--- config.mk ---
export PLATFORM = asap7
export DESIGN_NAME = param_multimode_ff_bank_flat
export DESIGN_NICKNAME = d
export VERILOG_FILES = /design/src/rtl/param_multimode_ff_bank_if.sv /design/src/rtl/param_multimode_ff_bank.sv /design/src/flat_wrapper.sv
export SDC_FILE = /design/constraint.sdc
export NUM_CORES = 1
export LEC_CHECK = 0
export BUFFER_PORTS_ARGS = -buffer_cell BUFx2_ASAP7_75t_R
export CAP_MARGIN = 40
export CORE_ASPECT_RATIO = 0.75
export CORE_MARGIN = 0.5
export CORE_UTILIZATION = 30
export CORNER = BC
export CTS_BUF_LIST = BUFx8_ASAP7_75t_R
export CTS_CLUSTER_DIAMETER = 20
export DETAILED_ROUTE_END_ITERATION = 8
export SYNTH_ARGS = -nofsm -noshare
export SYNTH_HDL_FRONTEND = slang
export SYNTH_SLANG_ARGS = --single-unit
--- constraint.sdc ---
# times in ps, capacitances in fF
create_clock -name clk -period 395 [get_ports clk]
set_input_delay 39.5 -clock clk [delete_from_list [all_inputs] [get_ports clk]]
set_output_delay 39.5 -clock clk [all_outputs]
set_load 5 [all_outputs]
--- src/rtl/param_multimode_ff_bank_if.sv ---
// Signal bundle for param_multimode_ff_bank: mode/data/enable controls in, state and status out.
// q_par and par_err are present only when FF_BANK_PARITY_EN is defined.
interface param_multimode_ff_bank_if #(
  parameter int WIDTH = 4
);
  logic [1:0]       mode;
  logic [WIDTH-1:0] a;
  logic [WIDTH-1:0] b;
  logic [WIDTH-1:0] en;
  logic             clr;
  logic             err_clr;
  logic [WIDTH-1:0] q;
  logic [WIDTH-1:0] qbar;
  logic [WIDTH-1:0] changed;
  logic             sr_err;
`ifdef FF_BANK_PARITY_EN
  logic             q_par;
  logic             par_err;
`endif

  // No valid/ready handshake: every input is sampled on every rising clk edge,
  // and outputs are valid from just after that edge until the next one.
  modport master (
    output mode, a, b, en, clr, err_clr,
`ifdef FF_BANK_PARITY_EN
    input  q_par, par_err,
`endif
    input  q, qbar, changed, sr_err
  );

  modport slave (
    input  mode, a, b, en, clr, err_clr,
`ifdef FF_BANK_PARITY_EN
    output q_par, par_err,
`endif
    output q, qbar, changed, sr_err
  );
endinterface

--- src/rtl/param_multimode_ff_bank.sv ---
// WIDTH-bit flip-flop bank with runtime D/T/JK/SR mode, per-bit enables, sync clear,
// change-detect pulses and sticky SR-illegal flag. Optional parity via FF_BANK_PARITY_EN.
module param_multimode_ff_bank #(
  parameter int               WIDTH       = 4,
  parameter logic [WIDTH-1:0] RESET_VALUE = '0,
  parameter logic [WIDTH-1:0] CLEAR_VALUE = '0
) (
  input logic                      clk,
  input logic                      rstn,
  param_multimode_ff_bank_if.slave bus
);
  localparam logic [1:0] MODE_D  = 2'b00;
  localparam logic [1:0] MODE_T  = 2'b01;
  localparam logic [1:0] MODE_JK = 2'b10;
  localparam logic [1:0] MODE_SR = 2'b11;

  logic [WIDTH-1:0] q_r;
  logic [WIDTH-1:0] q_next;
  logic [WIDTH-1:0] changed_r;
  logic             sr_err_r;
  logic             sr_illegal;

  always_comb begin
    q_next     = q_r;
    sr_illegal = 1'b0;
    for (int i = 0; i < WIDTH; i++) begin
      if (bus.clr) begin
        q_next[i] = CLEAR_VALUE[i];
      end else if (bus.en[i]) begin
        case (bus.mode)
          MODE_D:  q_next[i] = bus.a[i];
          MODE_T:  q_next[i] = q_r[i] ^ bus.a[i];
          MODE_JK: begin
            case ({bus.a[i], bus.b[i]})
              2'b01:   q_next[i] = 1'b0;
              2'b10:   q_next[i] = 1'b1;
              2'b11:   q_next[i] = ~q_r[i];
              default: q_next[i] = q_r[i];
            endcase
          end
          MODE_SR: begin
            case ({bus.a[i], bus.b[i]})
              2'b01:   q_next[i] = 1'b0;
              2'b10:   q_next[i] = 1'b1;
              // S=R=1 holds the bit and raises the sticky error
              2'b11:   sr_illegal = 1'b1;
              default: q_next[i] = q_r[i];
            endcase
          end
          default: q_next[i] = q_r[i];
        endcase
      end
    end
  end

  always_ff @(posedge clk or negedge rstn) begin
    if (!rstn) begin
      q_r       <= RESET_VALUE;
      changed_r <= '0;
      sr_err_r  <= 1'b0;
    end else begin
      q_r       <= q_next;
      changed_r <= q_next ^ q_r;
      // a new illegal event beats a simultaneous err_clr
      if (sr_illegal)       sr_err_r <= 1'b1;
      else if (bus.err_clr) sr_err_r <= 1'b0;
    end
  end

  assign bus.q       = q_r;
  assign bus.qbar    = ~q_r;
  assign bus.changed = changed_r;
  assign bus.sr_err  = sr_err_r;

`ifdef FF_BANK_PARITY_EN
  logic q_par_r;

  always_ff @(posedge clk or negedge rstn) begin
    if (!rstn) q_par_r <= ^RESET_VALUE;
    else       q_par_r <= ^q_next;
  end

  assign bus.q_par   = q_par_r;
  assign bus.par_err = q_par_r ^ (^q_r);
`endif
endmodule

--- src/flat_wrapper.sv ---
// flat-port wrapper written by rule: the top's interface ports become plain ports
module param_multimode_ff_bank_flat 
#(
  parameter int               WIDTH       = 4,
  parameter logic [WIDTH-1:0] RESET_VALUE = '0,
  parameter logic [WIDTH-1:0] CLEAR_VALUE = '0
)
  (clk, rstn, bus_mode, bus_a, bus_b, bus_en, bus_clr, bus_err_clr, bus_q, bus_qbar, bus_changed, bus_sr_err);
  param_multimode_ff_bank_if #(.WIDTH(WIDTH)) bus_i ();
  input logic clk;
  input logic rstn;
  input wire logic [$bits(bus_i.mode)-1:0] bus_mode;
  input wire logic [$bits(bus_i.a)-1:0] bus_a;
  input wire logic [$bits(bus_i.b)-1:0] bus_b;
  input wire logic [$bits(bus_i.en)-1:0] bus_en;
  input wire logic [$bits(bus_i.clr)-1:0] bus_clr;
  input wire logic [$bits(bus_i.err_clr)-1:0] bus_err_clr;
  output wire logic [$bits(bus_i.q)-1:0] bus_q;
  output wire logic [$bits(bus_i.qbar)-1:0] bus_qbar;
  output wire logic [$bits(bus_i.changed)-1:0] bus_changed;
  output wire logic [$bits(bus_i.sr_err)-1:0] bus_sr_err;
  assign bus_i.mode = bus_mode;
  assign bus_i.a = bus_a;
  assign bus_i.b = bus_b;
  assign bus_i.en = bus_en;
  assign bus_i.clr = bus_clr;
  assign bus_i.err_clr = bus_err_clr;
  assign bus_q = bus_i.q;
  assign bus_qbar = bus_i.qbar;
  assign bus_changed = bus_i.changed;
  assign bus_sr_err = bus_i.sr_err;
  param_multimode_ff_bank #(.WIDTH(WIDTH), .RESET_VALUE(RESET_VALUE), .CLEAR_VALUE(CLEAR_VALUE)) u_core (.clk(clk), .rstn(rstn), .bus(bus_i));
endmodule
==> metrics.cfg, run 1 <==
[clock_network]
cts_resized = 0
ctsLongestPathBuffers = 2
clock-root-buffer = BUFx8
cts.clk_slew.worst_paths_ps = 9
clock_sinks = 9
cts_tree = done
cts_buffers = 3
holdBufCountCts = 0
postCtsSetupBuffers = 0
insertion_delay_ps = 32
htree_levels = 1

[synth]
synth_top_area_share_pct = 25.8
synth_seq_cells = 9
ys_types = 20
synthTopCellsByArea = DFFASRHQNx1, AOI211x1, AO211x2
synth_area_um2 = 13.2
ys.flop_type = DFFASRHQNx1
synth_most_common_cell = INVx1
syn_inst = 95
avgSynthCellArea_um2 = 0.139
yosys.area.top_type = DFFASRHQNx1
ys_warn_count = 1
synth_common_cells = INVx1, DFFASRHQNx1, AOI211x1, NAND2x1
ys_async_sr_fraction_pct = 100
seq_area_frac_synth_pct = 25.8

[drt]
wl_m4_um = 27
via_count = 1074
drt-total-wl_um = 270
wl_per_cell_um = 1.54
drtIter0Drc = 18
drc = 0
first_pass_iters = 2
wl_m2_um = 114
dr_wl_m3_um = 122
viasPerCell = 6.14
ant_nets = 0

[placed_design]
io_buffer_count = 30
gp_congestion = 0.486
hpwl_um = 213
place_inst = 171

[power]
vdd_ir_drop_max_mv = 2.20
power_mw = 0.122
leakage_nw = 7.90
power.density_nw_per_um2 = 7170

[cells_and_area]
layout-drive-gt1-share_pct = 45.1
diodes = 0
finish.utilization_pct = 39.3
layout.nets = 152
areaGrowthSynthToFinish_pct = 28.4
fin_cells = 175

[setup_path]
cp.required_ps = 356
start_kind = flop
path_depth = 2
crit_path_max_fanout = 7
worstPathCellList = INVx2, BUFx2
worstPathArrival_ps = 128
crit_type = reg2out
critPathTopFamily = flip-flops
crit_slowest_cell = DFFASRHQNx1
end_kind = output port
cp_slowest_stage_delay_ps = 52
cp_num_buf_inv = 2
worstRegToRegCells = 4

[sta]
slew_violations = 0
max_clock_freq_mhz = 5980
rsz0062_at_grt = no
finalSetupViolCount = 0
period_needed_ps = 167
whs_ps = 7.29
finalHoldViolCount = 0
fin_tns_setup_ps = 0
fin_crit_sh_pct = 42.3
max-slew-margin-rel_pct = 86.2
tightest_slew_ps = 44.2
fin_skew_ps = 0.131

[run]
drv_cap = 0

[global_route]
grt_pass1_wl_um = 446
overflow = 0
grt_max_degree = 15
grt_use_total_pct = 6.21
grt_pass1_vias = 1007

[floorplan]
boundaryPins = 31
core_area_um2 = 43.2
die_w_um = 8.66
initial_core_util_pct = 30.6
fp.dieH_um = 6.75
rows = 21
die-area_um2 = 58.4

[min_path]
hold_path_class = in2async

[status]
status = finished clean

-- flip-flops by register name (all words and copies together) (netlist names) --
register	cells
u_core.bus.changed	4
u_core.bus.sr_err	1
u_core.bus.q	4
-- layout make-up --
cell class                      instances  area, µm²
Inverter                               15      0.714
Clock buffer                            3      0.525
Clock inverter                          1     0.0437
Timing Repair Buffer                   30       2.19
Sequential cell                         9       3.41
Multi-Input combinational cell         66       8.46
Tie cell                                9      0.394
Tap cell                               42       1.22
Fill cell                             230       26.2
-- path summary, 6_finish.rpt --
check / from / end / slack, ps
setup / recovery: u_core.bus.q[3] / bus_q[3] / 228
hold / removal: rstn / u_core.bus.changed[2] / 7
setup reg to reg: u_core.bus.q[3] / u_core.bus.changed[3] / 239
hold reg to reg: u_core.bus.sr_err / u_core.bus.sr_err / 38
max in group asynchronous: rstn / u_core.bus.q[3] / 378
min in group clk: bus_err_clr / u_core.bus.sr_err / 13
-- per-stage QoR --
stage | setup WS, ps | cell area, µm²
floorplan | 220 | 13.6
global placement | 222 | 16.4
detailed placement | 222 | 16.4
CTS | 227 | 17.0
global route | 224 | 17.0
finish | 228 | 17.0
-- routing by layer --
| metal | track usage, % | vias up | part of all wire, % |
|---|---|---|---|
| M1 | - | 426 | - |
| M2 | 13.9 | 569 | 42 |
| M3 | 11.9 | 60 | 45 |
| M4 | 3.13 | 19 | 10 |
| M5 | 1.36 | 0 | 2.6 |
| M6 | 0 | 0 | 0 |
| M7 | 0 | - | 0 |
-- report_power, final --
group / switching, mW / internal, mW / total (mW)
logic: 0.0270 / 0.0158 / 0.0428
registers: 0.00218 / 0.0272 / 0.0294
clock network: 0.0145 / 0.0348 / 0.0493
total: 0.0437 / 0.0778 / 0.122
-- logic make-up (layout without fill, tap and decap cells) --
family	Yosys count	after routing	share of synthesized area [%]
other cells	1	9	0.331
simple gates	27	27	19.6
flops	9	9	25.8
buf+inv	19	49	9.82
compound gates	39	39	44.4
-- layout by cell type, fill, tap and decap left out, drive strengths merged --
cell	n
BUF	33
INV	16
DFFASRHQN	9
TIEHI	9
NAND2	8
AOI211	8
OR2	5
NOR2	5
OAI22	5
AND4	4
AOI21	4
AOI221	4
OA21	4
OA211	4
AND5	4
AO21	4
AO211	4
AO33	2
OR3	1
Note: power is estimated with default switching activity, not from simulation.
==> run 2, diff against run 1 <==
==> constraint.sdc (replaced) <==
# times in ps, capacitances in fF
create_clock -name clk -period 173 [get_ports clk]
set_input_delay 17.3 -clock clk [delete_from_list [all_inputs] [get_ports clk]]
set_output_delay 17.3 -clock clk [all_outputs]
set_load 5 [all_outputs]
==> metrics.cfg, run 2 (synthesis gave the netlist of run 1 again) <==
[clock_network]
clock-root-buffer = BUFx8
postCtsSetupBuffers = 0
cts_buffers = 3
holdBufCountCts = 3
insertion_delay_ps = 32
cts_tree = done
cts.clk_slew.worst_paths_ps = 9
clock_sinks = 9
cts_resized = 0
ctsLongestPathBuffers = 2
htree_levels = 1

[floorplan]
die-area_um2 = 58.4
rows = 21
initial_core_util_pct = 30.6
core_area_um2 = 43.2
boundaryPins = 31
die_w_um = 8.66
fp.dieH_um = 6.75

[cells_and_area]
num-fill-cells = 224
diodes = 0
final_cell_mix = BUFx2, INVx1, DFFASRHQNx1, TIEHIx1
final_cell_area_um2 = 17.2
layout.nets = 155
areaGrowthSynthToFinish_pct = 30.6
fin_cells = 178
finish.utilization_pct = 40.0
layout_commonest_cell = BUFx2
layout-drive-gt1-share_pct = 47.1
multi_input_area_um2 = 8.46
regArea_um2 = 3.41

[power]
power.density_nw_per_um2 = 16300
vdd_ir_drop_max_mv = 5.60
leakage_nw = 8.11
power_mw = 0.281

[sta]
slew_violations = 0
period_needed_ps = 156
max_clock_freq_mhz = 6430
setup_ws_ps = 17.4
finalSetupViolCount = 0
finalHoldViolCount = 0
rsz0062_at_grt = no
tightest_slew_ps = 43.1
fin_skew_ps = 1.10
fin_crit_sh_pct = 89.9
whs_ps = 2.33
fin_tns_setup_ps = 0
max-slew-margin-rel_pct = 86.5

[setup_path]
crit_type = reg2reg
end_kind = flop
worstRegToRegCells = 4
crit_path_max_fanout = 7
rr_endpoint = u_core.bus.changed[2]
critPathTopFamily = flip-flops
rr_startpoint = u_core.bus.q[2]
worstPathArrival_ps = 175
worstPathCellList = INVx3, AND4x2, OA211x2, AO211x2
start_kind = flop
cp_num_buf_inv = 1
cp_slowest_stage_delay_ps = 54
reg2reg_setup_slack_ps = 17
cp.required_ps = 192
crit_slowest_cell = DFFASRHQNx1

[min_path]
hold_path_class = in2reg
hold_depth = 3
worstHoldStart = bus_err_clr
holdPathEnd = u_core.bus.sr_err

[global_route]
grtUsagem4_pct = 3.20
grt_pass1_wl_um = 463
use_m3_pct = 13.0
busiest_layer = M2
grt_max_degree = 15
overflow = 0
grt_use_total_pct = 6.47
m2_usage_pct = 14.1
grt_pass1_vias = 1067

[drt]
viasPerCell = 6.21
via_count = 1106
drc = 0
drt-total-wl_um = 278
first_pass_iters = 2
ant_nets = 0
wl_per_cell_um = 1.56
drtIter0Drc = 15

[placed_design]
hpwl_um = 221
place_inst = 171
pre_cts_ws_ps = 19.9
io_buffer_count = 30
placed_cell_area_um2 = 16.4
gp_congestion = 0.493

[status]
status = finished clean

[run]
drv_cap = 0

==> run 2: changes by cell type in the layout (fill, tap and decap cells not counted), sizes merged <==
cell / before / now
BUF: 33 / 36
==> run 2: per-layer routing <==
| metal | share of wire [%] | wire, µm |
|---|---|---|
| M6 | 0 | 0 |
| M3 | 46 | 129 |
| M5 | 2.2 | 6 |
| M4 | 9.7 | 27 |
| M2 | 41 | 115 |
| M7 | 0 | 0 |
==> run 2: power by group <==
group	switching (mW)	internal, mW	total, mW
registers	0.00574	0.0622	0.0679
clock network	0.0329	0.0800	0.113
logic	0.0628	0.0375	0.100
==> run 2: cell type report <==
type	instances	share of cell area (%)
Timing Repair Buffer	33	13.9
Inverter	15	4.48
Tap cell	42	7.10
Clock buffer	3	3.04
Multi-Input combinational cell	66	49.0
Tie cell	9	2.28
Clock inverter	1	0.338
Sequential cell	9	19.8
==> run 2: worst max path at each step <==
stage                                  to  depth (start not counted)       startpoint
CTS                 u_core.bus.changed[0]                          4  u_core.bus.q[0]
finish              u_core.bus.changed[2]                          4  u_core.bus.q[2]
global placement    u_core.bus.changed[2]                          5      bus_mode[1]
floorplan           u_core.bus.changed[0]                          4  u_core.bus.q[0]
global route        u_core.bus.changed[2]                          4  u_core.bus.q[2]
detailed placement  u_core.bus.changed[2]                          4  u_core.bus.q[2]
==> run 2: worst reg2reg max path, stage delays in order (launching register included) <==
cell         delay (ps)
DFFASRHQNx1          54
INVx3                17
AND4x2               32
OA211x2              22
AO211x2              17
==> run 3, diff against run 2 <==
--- a/config.mk
+++ b/config.mk
@@ -11,7 +11,7 @@
 export CORE_MARGIN = 0.5
 export CORE_UTILIZATION = 30
 export CORNER = BC
-export CTS_BUF_LIST = BUFx8_ASAP7_75t_R
+export CTS_BUF_LIST = BUFx16f_ASAP7_75t_R
 export CTS_CLUSTER_DIAMETER = 20
 export DETAILED_ROUTE_END_ITERATION = 8
 export SYNTH_ARGS = -nofsm -noshare
==> metrics.cfg, run 3 (synthesis gave the netlist of run 1 again) <==
[status]
status = finished clean

[run]
drv_cap = 0

[drt]
viasPerCell = 6.31
ant_nets = 0
via_count = 1117
drt-total-wl_um = 282
drc = 0
first_pass_iters = 2
drtIter0Drc = 8
wl_per_cell_um = 1.59

[clock_network]
cts.clk_slew.worst_paths_ps = 6
htree_levels = 1
insertion_delay_ps = 27
ctsLongestPathBuffers = 2
cts_buffers = 3
cts_tree = done
clock-root-buffer = BUFx16f
clock_sinks = 9
cts_resized = 0

[placed_design]
gp_congestion = 0.493
io_buffer_count = 30
hpwl_um = 221
pre_cts_ws_ps = 19.9

[global_route]
grt_use_total_pct = 6.44
overflow = 0
grt_pass1_vias = 1064
grt_max_degree = 15
grt_pass1_wl_um = 462

[power]
leakage_nw = 8.59
comb_power_share_pct = 26.9
p_switching_mw = 0.113
power.density_nw_per_um2 = 21100
clock_power_share_pct = 54.8
vdd_ir_drop_max_mv = 8.89
internal-power_mw = 0.259
pwr-share-seq_pct = 18.4
switching_share_pct = 30.3

[setup_path]
worstPathArrival_ps = 168
critPathTopFamily = flip-flops
cp.required_ps = 185
worstPathCellList = INVx3, AND4x2, OA211x2, AO211x2
crit_type = reg2reg
crit_slowest_cell = DFFASRHQNx1
cp_slowest_stage_delay_ps = 53
cp_num_buf_inv = 1
crit_path_max_fanout = 7
start_kind = flop
end_kind = flop

[cells_and_area]
num-fill-cells = 222
finish.utilization_pct = 40.8
layout_commonest_cell = BUFx2
areaGrowthSynthToFinish_pct = 33.3
layout.nets = 154
layout-drive-gt1-share_pct = 46.7
diodes = 0
final_cell_mix = BUFx2, INVx1, DFFASRHQNx1, TIEHIx1

[sta]
rsz0062_at_grt = no
finalSetupViolCount = 0
period_needed_ps = 156
fin_crit_sh_pct = 90.1
max-slew-margin-rel_pct = 86.6
tightest_slew_ps = 43.0
setup_ws_ps = 17.1
fin_tns_setup_ps = 0
fin_skew_ps = 1.02
max_clock_freq_mhz = 6410
finalHoldViolCount = 0
slew_violations = 0
whs_ps = 3.41

[floorplan]
rows = 21
fp.dieH_um = 6.75
initial_core_util_pct = 30.6
boundaryPins = 31
die_w_um = 8.66
die-area_um2 = 58.4
core_area_um2 = 43.2

[min_path]
hold_path_class = in2async

-- run 3: changes by cell type in the layout (fill, tap and decap cells not counted) --
cell | previous run | this run
BUFx16f | 0 | 3
BUFx2 | 33 | 32
BUFx8 | 3 | 0
-- run 3: area by class of cell --
class / count / area (µm²) / area share [%]
inverters: 15 / 0.773 / 4.39
repair buffers: 32 / 2.33 / 13.2
well taps: 42 / 1.22 / 6.95
clock buffers: 3 / 0.962 / 5.46
flip-flops and latches: 9 / 3.41 / 19.4
clock inverters: 1 / 0.0583 / 0.331
tie cells: 9 / 0.394 / 2.24
multi-input cells: 66 / 8.46 / 48.0
-- run 3: through the flow --
stage | std cells | area (µm²) | total power [mW]
after global routing | 177 | 17.6 | 0.383
final | 177 | 17.6 | 0.372
after CTS | 177 | 17.6 | 0.374
after global placement | 171 | 16.4 | 0.167
after floorplan | 103 | 13.6 | 0.140
after detailed placement | 171 | 16.4 | 0.168
-- run 3: layer usage --
layer	wire length, µm	vias to the layer above	GRT usage [%]	share of wire [%]
M7	0	-	0	0
M5	6	0	1.12	2.1
M4	24	17	3.20	8.5
M3	134	64	12.8	48
M1	-	430	-	-
M2	116	606	14.3	41
M6	0	0	0	0
-- run 3: final timing paths --
path | startpoint | endpoint | slack, ps | cells after the start
max in group asynchronous | rstn | u_core.bus.q[1] | 161 | 2
min in group clk | bus_err_clr | u_core.bus.sr_err | 8 | 3
max reg2reg | u_core.bus.q[0] | u_core.bus.changed[0] | 17 | 4
min reg2reg | u_core.bus.sr_err | u_core.bus.sr_err | 38 | 1
max | u_core.bus.q[0] | u_core.bus.changed[0] | 17 | 4
min | rstn | u_core.bus.changed[0] | 3 | 2
-- run 3: timing repair --
item / CTS / global route
hold endpoints to repair: 10 / 0
setup buffers: 0 / 0
hold buffers: 2 / 0
-- run 3: power groups by stage --
stage               sequential, mW  combinational (mW)  clock, mW
global route                0.0687               0.104      0.210
detailed placement          0.0689              0.0990          0
floorplan                   0.0721              0.0674          0
CTS                         0.0682               0.100      0.206
finish                      0.0682              0.0999      0.204
global placement            0.0686              0.0988          0
-- run 3: worst register-to-register path: stages, from the launching register on --
cell and delay (ps):
DFFASRHQNx1 53, INVx3 17, AND4x2 32, OA211x2 22, AO211x2 17
